[config.mk]
export PLATFORM = ihp-sg13g2
export DESIGN_NAME = run_dump_ctrl
export DESIGN_NICKNAME = d
export VERILOG_FILES = /design/src/rtl/dump_pkg.sv /design/src/rtl/dump_out_reg.sv /design/src/rtl/run_dump_ctrl.sv
export SDC_FILE = /design/constraint.sdc
export NUM_CORES = 1
export LEC_CHECK = 0
export BUFFER_PORTS_ARGS = -buffer_cell sg13g2_buf_2
export CORE_MARGIN = 35
export CORE_UTILIZATION = 52
export DETAILED_ROUTE_END_ITERATION = 10
export GPL_TIMING_DRIVEN = 0
export PLACE_DENSITY = 0.76
export SYNTH_ARGS = -nofsm -noshare
export SYNTH_HDL_FRONTEND = slang
export SYNTH_SLANG_ARGS = --single-unit
[constraint.sdc]
create_clock -name clk -period 2.71 [get_ports clk]
set_clock_uncertainty 0.15 [all_clocks]
set_input_delay 0.1355 -clock clk [delete_from_list [all_inputs] [get_ports clk]]
set_output_delay 0.1355 -clock clk [all_outputs]
set_load 0.01 [all_outputs]
[src/rtl/dump_pkg.sv]
// Shared definitions for the run/dump controller: state encoding, word and index widths.
package dump_pkg;
    localparam int DUMP_DATA_W = 32;
    localparam int IDX_W       = 5;

    typedef enum logic [2:0] {
        ST_RUN,
        ST_DRAIN,
        ST_RF_RD,
        ST_RF_OUT,
        ST_MEM_RD,
        ST_MEM_OUT,
        ST_DONE
    } state_t;

    typedef logic [IDX_W-1:0] idx_t;
endpackage

[src/rtl/dump_out_reg.sv]
// Output holding register: a loaded word stays put until the sink takes it.
module dump_out_reg
    import dump_pkg::*;
#(
    parameter int DATA_W = DUMP_DATA_W
) (
    input  logic              clk,
    input  logic              rst,
    input  logic              load,
    input  logic              load_kind,
    input  logic [IDX_W-1:0]  load_index,
    input  logic [DATA_W-1:0] load_data,
    input  logic              ready,
    output logic              valid,
    output logic              kind,
    output logic [IDX_W-1:0]  index,
    output logic [DATA_W-1:0] data
);

    always_ff @(posedge clk) begin
        if (rst) begin
            valid <= 1'b0;
            kind  <= 1'b0;
            index <= '0;
            data  <= '0;
        end else if (load) begin
            valid <= 1'b1;
            kind  <= load_kind;
            index <= load_index;
            data  <= load_data;
        end else if (valid && ready) begin
            valid <= 1'b0;
        end
    end

endmodule

[src/rtl/run_dump_ctrl.sv]
// Counts RUN cycles until a zero instruction halts the core, then streams the
// register file followed by data memory out through a valid/ready port.
module run_dump_ctrl
    import dump_pkg::*;
#(
    parameter int DATA_W  = DUMP_DATA_W,
    parameter int NUM_RF  = 32,
    parameter int NUM_MEM = 32,
    parameter int TIMEOUT = 1000,
    parameter int DRAIN   = 0
) (
    input  logic              clk,
    input  logic              rst,
    input  logic [DATA_W-1:0] instr,
    output logic [IDX_W-1:0]  rf_raddr,
    input  logic [DATA_W-1:0] rf_rdata,
    output logic [IDX_W-1:0]  mem_raddr,
    input  logic [DATA_W-1:0] mem_rdata,
    output logic              out_valid,
    input  logic              out_ready,
    output logic              out_kind,
    output logic [IDX_W-1:0]  out_index,
    output logic [DATA_W-1:0] out_data,
    output logic [31:0]       cycle_count,
    output logic              done,
    output logic              timeout
);

    localparam idx_t        LAST_RF    = idx_t'(NUM_RF - 1);
    localparam idx_t        LAST_MEM   = idx_t'(NUM_MEM - 1);
    localparam logic [31:0] CNT_LIMIT  = 32'(TIMEOUT - 1);
    localparam logic [31:0] DRAIN_LAST = 32'((DRAIN > 0) ? DRAIN - 1 : 0);

    function automatic logic [31:0] sat_inc(input logic [31:0] v);
        return (v == '1) ? v : v + 32'd1;
    endfunction

    state_t      state;
    idx_t        idx;
    logic [31:0] drain_cnt;
    logic        load;
    logic        load_kind;
    logic [DATA_W-1:0] load_data;

    // Read data for the address registered in an RD state is sampled at the end of that state.
    assign load      = (state == ST_RF_RD) || (state == ST_MEM_RD);
    assign load_kind = (state == ST_MEM_RD);
    assign load_data = load_kind ? mem_rdata : rf_rdata;

    dump_out_reg #(.DATA_W(DATA_W)) u_out (
        .clk        (clk),
        .rst        (rst),
        .load       (load),
        .load_kind  (load_kind),
        .load_index (idx),
        .load_data  (load_data),
        .ready      (out_ready),
        .valid      (out_valid),
        .kind       (out_kind),
        .index      (out_index),
        .data       (out_data)
    );

    always_ff @(posedge clk) begin
        if (rst) begin
            state       <= ST_RUN;
            idx         <= '0;
            drain_cnt   <= '0;
            cycle_count <= '0;
            done        <= 1'b0;
            timeout     <= 1'b0;
            rf_raddr    <= '0;
            mem_raddr   <= '0;
        end else begin
            case (state)
                ST_RUN: begin
                    // A zero instruction is checked first so halt beats timeout.
                    if (instr == '0) begin
                        if (DRAIN == 0) begin
                            state    <= ST_RF_RD;
                            rf_raddr <= idx;
                        end else begin
                            state     <= ST_DRAIN;
                            drain_cnt <= '0;
                        end
                    end else if (cycle_count == CNT_LIMIT) begin
                        timeout <= 1'b1;
                        done    <= 1'b1;
                        state   <= ST_DONE;
                    end else begin
                        cycle_count <= sat_inc(cycle_count);
                    end
                end
                ST_DRAIN: begin
                    if (drain_cnt == DRAIN_LAST) begin
                        state    <= ST_RF_RD;
                        rf_raddr <= idx;
                    end else begin
                        drain_cnt <= drain_cnt + 32'd1;
                    end
                end
                ST_RF_RD: begin
                    state    <= ST_RF_OUT;
                    rf_raddr <= '0;
                end
                ST_RF_OUT: begin
                    if (out_valid && out_ready) begin
                        if (idx == LAST_RF) begin
                            idx       <= '0;
                            state     <= ST_MEM_RD;
                            mem_raddr <= '0;
                        end else begin
                            idx      <= idx + 1'b1;
                            state    <= ST_RF_RD;
                            rf_raddr <= idx + 1'b1;
                        end
                    end
                end
                ST_MEM_RD: begin
                    state     <= ST_MEM_OUT;
                    mem_raddr <= '0;
                end
                ST_MEM_OUT: begin
                    if (out_valid && out_ready) begin
                        if (idx == LAST_MEM) begin
                            idx   <= '0;
                            state <= ST_DONE;
                            done  <= 1'b1;
                        end else begin
                            idx       <= idx + 1'b1;
                            state     <= ST_MEM_RD;
                            mem_raddr <= idx + 1'b1;
                        end
                    end
                end
                default: state <= ST_DONE;
            endcase
        end
    end

endmodule

---- After elaboration in Yosys (flattened, before gate mapping) ----
Cells that the tools add are included.
cells by class
  eq/ne operators ......................... 19
  $add $sub $neg .......................... 3
  reductions and logical operators ........ 18
  multiplexer cells ....................... 25
  bitwise gates (word level) .............. 4
operators with widths
  cell                   number
  $add 32x1->32 const B  2
  $logic_not 32->1       2
  $mux 5                 7
  $eq 32x10->1 const B   1
  $eq 32x32->1 const B   1
  $mux 32                1
  $ne 2x2->1 const B     10
  $pmux 5 s4             1
  $mux 3                 6
  $pmux 3 s6             1
  $pmux 5 s3             1
  $reduce_and 5->1       3
  $reduce_and 4->1       2
  $eq 3x2->1 const B     2
  $eq 3x3->1 const B     2
  $mux 1                 6
  $add 5x1->5 const B    1
  $eq 5x5->1 const B     1
  $not 1->1              4
  $reduce_and 2->1       2
  $reduce_bool 2->1      2
  $reduce_bool 4->1      1
  $eq 3x1->1 const B     1
  $logic_not 3->1        1
  8 further kinds        8
storage, ports and cells
  output and inout port bits .............. 83
  word-level logic and storage cells ...... 81
  input port bits ......................... 99
  flip-flop bits (word level) ............. 123

---- Longest topological paths before layout ----
Gate-level depths: netlist (run 1).
  depth in word-level cells ............... 4
  depth in mapped cells ................... 10
  depth with buffers taken out ............ 6

---- Cells and area by module ----
A second synthesis (run 1) with hierarchy kept.
second synthesis, totals
  cells, all modules ...................... 767
  area, all modules ....................... 12911.3 um^2
modules (own cells, without submodules)
  module         cells an instance  area each (um^2)  seq. area each (um^2)  instances
  run_dump_ctrl  598                9431.3            4115.1                 1
  dump_out_reg   169                3480.0            1910.6                 1

---- Worst setup path after synthesis (run 1) ----
No wires, ideal clock.
  kind .................................... register -> register
  start ................................... reg cycle_count[5]
  end ..................................... reg cycle_count[24]
  arrival time ............................ 1.264 ns
  required time ........................... 2.434 ns
  cell stages (with the launch flop) ...... 10
  setup time .............................. 0.126 ns
  buffers on the path ..................... 3
  slack ................................... 1.170 ns
  clock period less this slack ............ 1.540 ns
  cells stage by stage .................... dfrbpq_1 -> buf_8 -> and4_2 -> and4_1 -> buf_8 -> and3_1 -> nand4_1 -> buf_4 -> or3_1 -> a21oi_1
on the way
  word-level cells in the longest chain between the ends .. 3
  elaborated cells between the ends (all ways) .. 6
  classes of those cells .................. add/sub (1); eq/ne (2); bitwise (2); reduce/logical (1)
ends and longest elaborated chain
  element                                                                line                 source
  start, declared                                                        run_dump_ctrl.sv:24  output logic [31:0] cycle_count,
  start signal, assigned                                                 run_dump_ctrl.sv:91  cycle_count <= sat_inc(cycle_count);
  parallel branches: the longest is 3 deep, another holds $add 32x1->32  -
Parallel ways; which one is timed is not known.
A chain may end at the register's enable or synchronous reset.

---- Worst setup path in the final report (run 1) ----
  start ................................... reg state[1]
  end ..................................... reg u_out.data[11]
on the way
  word-level cells in the longest chain between the ends .. 2
  elaborated cells between the ends (all ways) .. 4
  classes of those cells .................. eq/ne (2); mux (1); reduce/logical (1)
ends and longest elaborated chain
  element                                             line                                      source
  start, declared                                     run_dump_ctrl.sv:38                       state_t state;
  start signal, assigned                              run_dump_ctrl.sv:66                       state <= ST_RUN;
  start signal, assigned                              run_dump_ctrl.sv:80                       state <= ST_RF_RD;
  start signal, assigned                              run_dump_ctrl.sv:83                       state <= ST_DRAIN;
  $eq 3x3->1 / $eq 3x2->1 (equally long branches)     run_dump_ctrl.sv:46, run_dump_ctrl.sv:47
  $mux 32 / $logic_or 1x1->1 (equally long branches)  run_dump_ctrl.sv:48, run_dump_ctrl.sv:46
  end signal, assigned                                dump_out_reg.sv:30                        data <= load_data;
  end, declared                                       dump_out_reg.sv:17                        output logic [DATA_W-1:0] data
Several ways; a longest one is shown, not always the timed one.

==> summary.md, run 1 <==
| Metric | Value |
|---|---|
| RSZ-0062 raised after global routing | `false` |
| Reg clk slew, reported paths | `about 0.020 ns` |
| Hold endpoint | `timeout` |
| Type of the worst min-delay path | `register to register` |
| Critical path origin | `state[1]` |
| Clock Latency Late Sink | `between 0.3 and 0.4 ns` |
| GP Congestion | `0.602` |
| I/O Pins | `between 150 and 200` |
| Share of layout cells above drive strength 1 | `0.217` |
| CTS tree | `built` |
| Die ar. | `50400 sq um` |
| DP Cell Count | `around 1100` |
| Cell Count, Final, Fillers Out | `1217` |
| Power density over cell area | `around 390 nW/um^2` |
| Via count | `7208` |
| Failing checks | `max-fanout violations` |
| CTS Buf Count | `49` |
| Synth top cells by count | `nor2_1 (141), dfrbpq_1 (123), nor3_1 (53), mux2_1 (46), nand2_1 (42)` |
| FF-to-FF End | `u_out.data[11]` |
| Flops & latches, synth | `~120` |
| DRC viols | `0` |
| Synth area leaders | `dfrbpq_1 (49%), nor2_1 (8.2%), mux2_1 (6.7%)` |
| Pleak | `just under 500 nW` |
| Tap Count | `0` |
| Max-fanout violation count | `1` |
| Top-count cell post-synth | `nor2_1` |
| ANT cells | `0` |
| Initial antenna violation count | `0` |
| # clock sinks | `123` |
| Post-layout util | `0.769` |
| Routed Metal4 length | `slightly below 2000 um` |
| Largest net degree at the start of global routing | `17` |
| Number of filler cells placed in the layout | `about 950` |
| Reg-to-reg startpoint | `state[1]` |
| Hold slack | `between 0.1 and 0.15 ns` |
| Clk root buf | `buf_8` |
| Antenna-violating nets left | `0` |
| R2R depth | `12` |
| Initial DRC Count | `roughly 470` |
| Row count | `40` |
| Total negative slack | `0 ns` |
| Die Ht | `around 220 um` |
| Seq/Total Area, Yosys | `0.485` |
| WL final | `roughly 38000 um` |
| Max Clock Freq | `roughly 400 MHz` |
| Post-CTS setup buffers | `0` |
| Crit path DAT | `2.61 ns` |
| Start point of the worst hold path | `timeout` |
| Wl on Metal2 | `a little under 20000 um` |
| Critical path data required time | `roughly 2.8 ns` |
| Max clock buf depth | `3` |
| Layout net count | `1313` |
| Post-CTS Resized | `0` |
| Grt total ovfl | `0` |
| First-pass GRT wire length | `about 56000 um` |
| H-tree depth | `5` |
| Status | `finished with violations` |
| WHS Path Cells | `2` |
| Final period util | `0.929` |
| Metal3 wire length | `~17000 um` |
| Min cycle time layout | `approximately 2.5 ns` |
| Area growth from synthesis to layout | `44.3%` |
| Mapped Avg Cell Area | `about 17 sq um` |
| Max-slew headroom | `0.831` |
| GRT Util Overall | `0.0978` |
| Worst-margin pin slew | `0.424 ns` |
| Hold-fix buffers at CTS | `73` |
| Post-DP HPWL | `approximately 26000 um` |
| DRT Pass-1 Iters | `5` |
| Max-Cap Viols | `0` |
| Crit. End Element | `register` |
| Vias in the first global route | `between 7000 and 8000` |
| Vias per cell | `~5.9` |
| YS warnings | `1` |
| Total Power | `7.00 mW` |
| Worst-path fanout max | `8` |
| Setup CP Type | `register to register` |
| Max IR drop VDD | `approximately 0.0059 V` |
| Main synth FF type | `dfrbpq_1` |
| Mapped Cells | `between 700 and 800` |
| Reg-to-reg slack, setup | `about 0.19 ns` |
| Yosys top cell area share | `0.485` |
| Post-DR wirelength/cell | `31.5 um` |
| Final setup fails | `0` |
| Synth cell types | `35` |
| Synth Cell Area | `12400 sq um` |
| Final Slew Violations | `0` |
| Starting Density | `0.533` |
| Critical path startpoint category | `register` |
| Core Box Area | `23300 sq um` |
| Die width | `between 200 and 250 um` |
| Final hold vios | `0` |
| Port bufs | `180` |
| Post-synth top area cell | `dfrbpq_1` |
==> metrics by stage <==
stage               setup WS, ns  area (sq um)
floorplan                   1.17         13300
global placement           0.970         14900
detailed placement         0.692         15200
CTS                        0.297         17900
global route               0.134         17900
finish                     0.193         17900
==> registers in the layout, summed over array words and instances (netlist names), 3 cells and up <==
name and flops:
cycle_count 32, drain_cnt 32, idx 5, mem_raddr 5, rf_raddr 5, state 3, u_out.data 32, u_out.index 5
==> report_power, final <==
group / total [mW] / switching, mW / internal [mW]
registers: 2.83 / 0.0802 / 2.75
clock network: 2.47 / 0.714 / 1.75
logic: 1.70 / 0.937 / 0.768
total: 7.00 / 1.73 / 5.27
==> how the worst max path moves through the flow <==
| stage | to | slack [ns] | depth (start not counted) |
|---|---|---|---|
| 2_1_floorplan | cycle_count[24] | 1.17 | 9 |
| 3_3_place_gp | cycle_count[15] | 0.97 | 7 |
| 3_5_place_dp | cycle_count[17] | 0.69 | 11 |
| 4_1_cts | u_out.data[11] | 0.30 | 12 |
| 5_1_grt | u_out.data[11] | 0.13 | 12 |
| 6_report | u_out.data[11] | 0.19 | 12 |
==> per-layer routing <==
metal   up-vias  GRT usage  part of all wire
Metal1     3501          -                 -
Metal2     3419      0.241              0.50
Metal3      284      0.154              0.44
Metal4        4    0.00574             0.052
Metal5        -          0            0.0013
==> placed cells by master (no fill, tap or decap), types with 2 or more instances in the layout <==
| cell type | Yosys | final |
|---|---|---|
| buf_2 | 12 | 192 |
| nor2_1 | 141 | 141 |
| dfrbpq_1 | 123 | 123 |
| tiehi | 1 | 123 |
| dlygate4sd3_1 | 0 | 73 |
| buf_1 | 35 | 71 |
| nor3_1 | 53 | 53 |
| mux2_1 | 46 | 46 |
| nand2_1 | 42 | 42 |
| buf_8 | 3 | 36 |
| xnor2_1 | 32 | 32 |
| nand4_1 | 31 | 31 |
| nor4_1 | 30 | 30 |
| a21oi_1 | 30 | 30 |
| nor2b_1 | 27 | 27 |
| inv_1 | 19 | 24 |
| nand3_1 | 21 | 21 |
| xor2_1 | 16 | 16 |
| buf_16 | 0 | 16 |
| and4_1 | 15 | 15 |
| o21ai_1 | 15 | 15 |
| and2_1 | 11 | 11 |
| or3_1 | 9 | 9 |
| buf_4 | 9 | 9 |
| nand2b_1 | 5 | 5 |
| a21o_1 | 5 | 5 |
| and3_1 | 5 | 5 |
| nor4_2 | 4 | 4 |
| nor3_2 | 3 | 3 |
| a221oi_1 | 2 | 2 |
==> area by class of cell <==
class | instances | area, sq um | share of cell area
buffer | 59 | 564 | 0.0315
clock buffer | 49 | 1500 | 0.0839
clock inverter | 5 | 27.2 | 0.00152
inverter | 19 | 103 | 0.00577
multi-input combinational | 550 | 5720 | 0.319
sequential | 123 | 6030 | 0.336
tie | 123 | 893 | 0.0498
timing repair buffer | 289 | 3090 | 0.172
==> kinds of logic after synthesis <==
family,Yosys count,synth area share
compound gates,53,0.0415
xor+xnor,48,0.0561
buf+inv,78,0.0538
flops,123,0.485
mux,47,0.0688
other cells,1,0.000584
simple gates,402,0.294
==> worst max-delay path, stage by stage (launching register included) <==
cell and delay [ns]:
dfrbpq_1 0.16, buf_2 0.10, inv_1 0.08, nand2_1 0.12, nor2_1 0.07, buf_2 0.17, buf_2 0.14, buf_1 0.25
mux2_1 0.17, dlygate4sd3_1 0.38, nor2_1 0.04, nor3_1 0.14, dlygate4sd3_1 0.42
No activity file was read; power rests on OpenSTA's default activity.
==> run 2, diff against run 1 <==
--- a/config.mk
+++ b/config.mk
@@ -5,6 +5,7 @@
 export SDC_FILE = /design/constraint.sdc
 export NUM_CORES = 1
 export LEC_CHECK = 0
+export ABC_AREA = 1
 export BUFFER_PORTS_ARGS = -buffer_cell sg13g2_buf_2
 export CORE_MARGIN = 35
 export CORE_UTILIZATION = 52
==> summary.md, run 2 <==
| Metric | Value |
|---|---|
| Critical path startpoint category | `register` |
| Worst-margin pin slew | `0.297 ns (-0.127 ns)` |
| Row count | `39 (-2.5%)` |
| Most frequent CP cell | `nor3_2` |
| Failing checks | `max-fanout violations` |
| First-pass GRT wire length | `52600 um (-6.1%)` |
| Total Power | `7.35 mW (+5.1%)` |
| Flops & latches, synth | `123 (unchanged)` |
| Grt peak-use layer | `Metal2` |
| Max-Cap Viols | `0 (unchanged)` |
| Final hold vios | `0 (unchanged)` |
| DRC viols | `0 (unchanged)` |
| ANT cells | `0 (unchanged)` |
| Pleak | `447 nW (-7.3%)` |
| Power density over cell area | `426 nW/um^2 (+9.0%)` |
| Die Ht | `221 um (-1.6%)` |
| Die ar. | `48800 sq um (-3.2%)` |
| # clock sinks | `123 (unchanged)` |
| Crit-path cells | `nand2_2 -> nor3_2 -> nand4_1 -> nor3_2 -> nand4_1 -> nor3_2 -> nand4_1 -> buf_2 -> nor3_2 -> nand2_2 -> buf_8 -> buf_2 -> buf_4 -> buf_1 -> a21oi_1 -> nor2_1` |
| Pre-CTS WS | `-0.123 ns (-0.815 ns)` |
| Seq/Total Area, Yosys | `0.509 (+0.0239)` |
| Main combinational cell family by area after synthesis | `simple AND/OR/NAND/NOR gates` |
| Type of the worst min-delay path | `register to register` |
| Clk root buf | `buf_8` |
| Synth top cells by count | `a21oi_1 (125), dfrbpq_1 (123), nand2_1 (112), inv_1 (95), nor2_1 (79)` |
| Final worst setup slack | `0.201 ns (+0.00834 ns)` |
| Final setup fails | `0 (unchanged)` |
| Max clock buf depth | `3 (unchanged)` |
| Hold slack | `0.142 ns (+0.0128 ns)` |
| Crit. End Element | `register` |
| Vias per cell | `5.72 (-3.4%)` |
| Status | `finished with violations` |
| Clock Latency Late Sink | `0.37 ns (about the same)` |
| Via count | `7280 (+1.0%)` |
| Post-DR wirelength/cell | `28.2 um (-10%)` |
| Max-fanout violation count | `1 (unchanged)` |
| Share of layout cells above drive strength 1 | `0.208 (-0.00859)` |
| Crit-path slowest cell | `dfrbpq_1` |
| Synth area leaders | `dfrbpq_1 (51%), a21oi_1 (9.6%), nand2_1 (6.9%)` |
| Post-synth top area cell | `dfrbpq_1` |
| Initial DRC Count | `526 (+11%)` |
| Crit path DAT | `2.61 ns (about the same)` |
| Synth cell types | `31 (-11%)` |
| GRT Util Overall | `0.0966 (-0.00113)` |
| GRT Metal4 Usage | `0.00714 (+0.00140)` |
| Mapped Avg Cell Area | `14.6 sq um (-11%)` |
| Worst-path fanout max | `8 (unchanged)` |
| Most common cell after layout, fill and taps aside | `buf_2` |
| Regs by FF count | `cycle_count (32), drain_cnt (32), u_out.data (32)` |
| Initial antenna violation count | `0 (unchanged)` |
| Simple-Gate Fraction of Synth Area | `0.259 (-0.0352)` |
| Yosys top cell area share | `0.509 (+0.0239)` |
| Placed inst area | `14600 sq um (-3.9%)` |
| Setup CP Type | `register to register` |
| Port bufs | `180 (unchanged)` |
| Synth Cell Area | `11800 sq um (-4.7%)` |
| Layout net count | `1368 (+4.2%)` |
| GP Congestion | `0.571 (-5.2%)` |
| Die width | `221 um (-1.6%)` |
| Antenna-violating nets left | `0 (unchanged)` |
| Tap Count | `0 (unchanged)` |
| Fraction of synthesized area in multiplexers | `0 (-0.0688)` |
| XOR/XNOR share of the synthesized area | `0.0147 (-0.0414)` |
| Largest stage delay on the critical path | `0.23 ns (-0.19 ns)` |
| Post-DP HPWL | `25800 um (+1.1%)` |
| Top-count cell post-synth | `a21oi_1` |
| Commonest cells after routing, fill and taps aside | `buf_2 (186), a21oi_1 (125), dfrbpq_1 (123), tiehi (123), nand2_1 (112)` |
| CTS tree | `built` |
| Starting Density | `0.533 (about the same)` |
| Grt Metal3 use | `0.133 (-0.0215)` |
| I/O Pins | `182 (unchanged)` |
| Max IR drop VDD | `0.00568 V (-3.2%)` |
| Max Clock Freq | `399 MHz (+0.33%)` |
| WL final | `35900 um (-6.3%)` |
| Largest net degree at the start of global routing | `17 (unchanged)` |
| Reg clk slew, reported paths | `0.02 ns (about the same)` |
| Max-slew headroom | `0.882 (+0.0508)` |
| Area growth from synthesis to layout | `45.9%` |
| Total negative slack | `0 ns (unchanged)` |
| Metal2 Track Usage GR | `0.261 (+0.0207)` |
| Critical path data required time | `2.81 ns (about the same)` |
| Vias in the first global route | `7160 (-0.21%)` |
| DRT Pass-1 Iters | `4 (-1)` |
| YS warnings | `1 (unchanged)` |
| Final period util | `0.926 (-0.00308)` |
| Min cycle time layout | `2.51 ns (-0.00835 ns)` |
| Grt total ovfl | `0 (unchanged)` |
| Final Slew Violations | `0 (unchanged)` |
| CTS Buf Count | `49 (unchanged)` |
| Final Cell Area | `17300 sq um (-3.6%)` |
| Complex-gate fraction of the synthesized area | `0.141 (+0.0994)` |
| Main synth FF type | `dfrbpq_1` |
| H-tree depth | `5 (unchanged)` |
| Core Box Area | `22200 sq um (-4.6%)` |
| Mapped Cells | `809 (+7.6%)` |
-- run 2: path summary, 6_finish.rpt --
check | startpoint | slack, ns | cells after the start | end
worst min register to register | timeout | 0.14 | 2 | timeout
worst max-delay path | cycle_count[0] | 0.20 | 16 | cycle_count[20]
worst min-delay path | timeout | 0.14 | 2 | timeout
worst max register to register | cycle_count[0] | 0.20 | 16 | cycle_count[20]
-- run 2: power by group --
part	switching [mW]	internal (mW)
clock network	0.714	1.75
logic	0.992	0.778
registers	0.156	2.96
-- run 2: cell type report --
class                           count  area, sq um
Clock buffer                       49         1500
Sequential cell                   123         6030
Buffer                             37          367
Inverter                           97          532
Clock inverter                      5         27.2
Fill cell                         936         4950
Multi-Input combinational cell    551         4900
Timing Repair Buffer              287         3020
Tie cell                          123          893
-- run 2: logic make-up after synthesis --
| family | count (synthesis) |
|---|---|
| and+or+nand+nor | 357 |
| AOI/OAI and AO/OA | 182 |
| buffers and inverters | 134 |
| DFF | 123 |
| xor gates and xnor gates | 12 |
| other | 1 |
-- run 2: timing repair --
| item | in CTS | in global routing |
|---|---|---|
| hold buffers | 66 | 0 |
| endpoints found under the setup margin | 25 | 25 |
| hold endpoints to repair | 35 | 0 |
| setup buffers | 2 | 4 |
| pin swaps | 0 | 2 |
| resized for setup | 0 | 3 |
-- run 2: per-layer routing --
metal | up-vias | wire length (um) | part of all wire
Metal3 | 313 | 13800 | 0.38
Metal4 | 5 | 2540 | 0.071
Metal1 | 3608 | - | -
Metal5 | - | 17 | 0.00047
Metal2 | 3354 | 19600 | 0.54
-- run 2: stage by stage --
stage | cells | util
after detailed placement | 1146 | 0.657
after global routing | 1272 | 0.777
after global placement | 1111 | 0.646
after floorplan | 931 | -
final | 1272 | 0.777
after CTS | 1268 | 0.776
-- run 2: worst max-delay path: cells and delay by family, from the launching register on --
| family | cells | cell delay (ns) |
|---|---|---|
| flops | 1 | 0.23 |
| simple gates | 10 | 1.24 |
| buf+inv | 5 | 0.65 |
| compound gates | 1 | 0.12 |
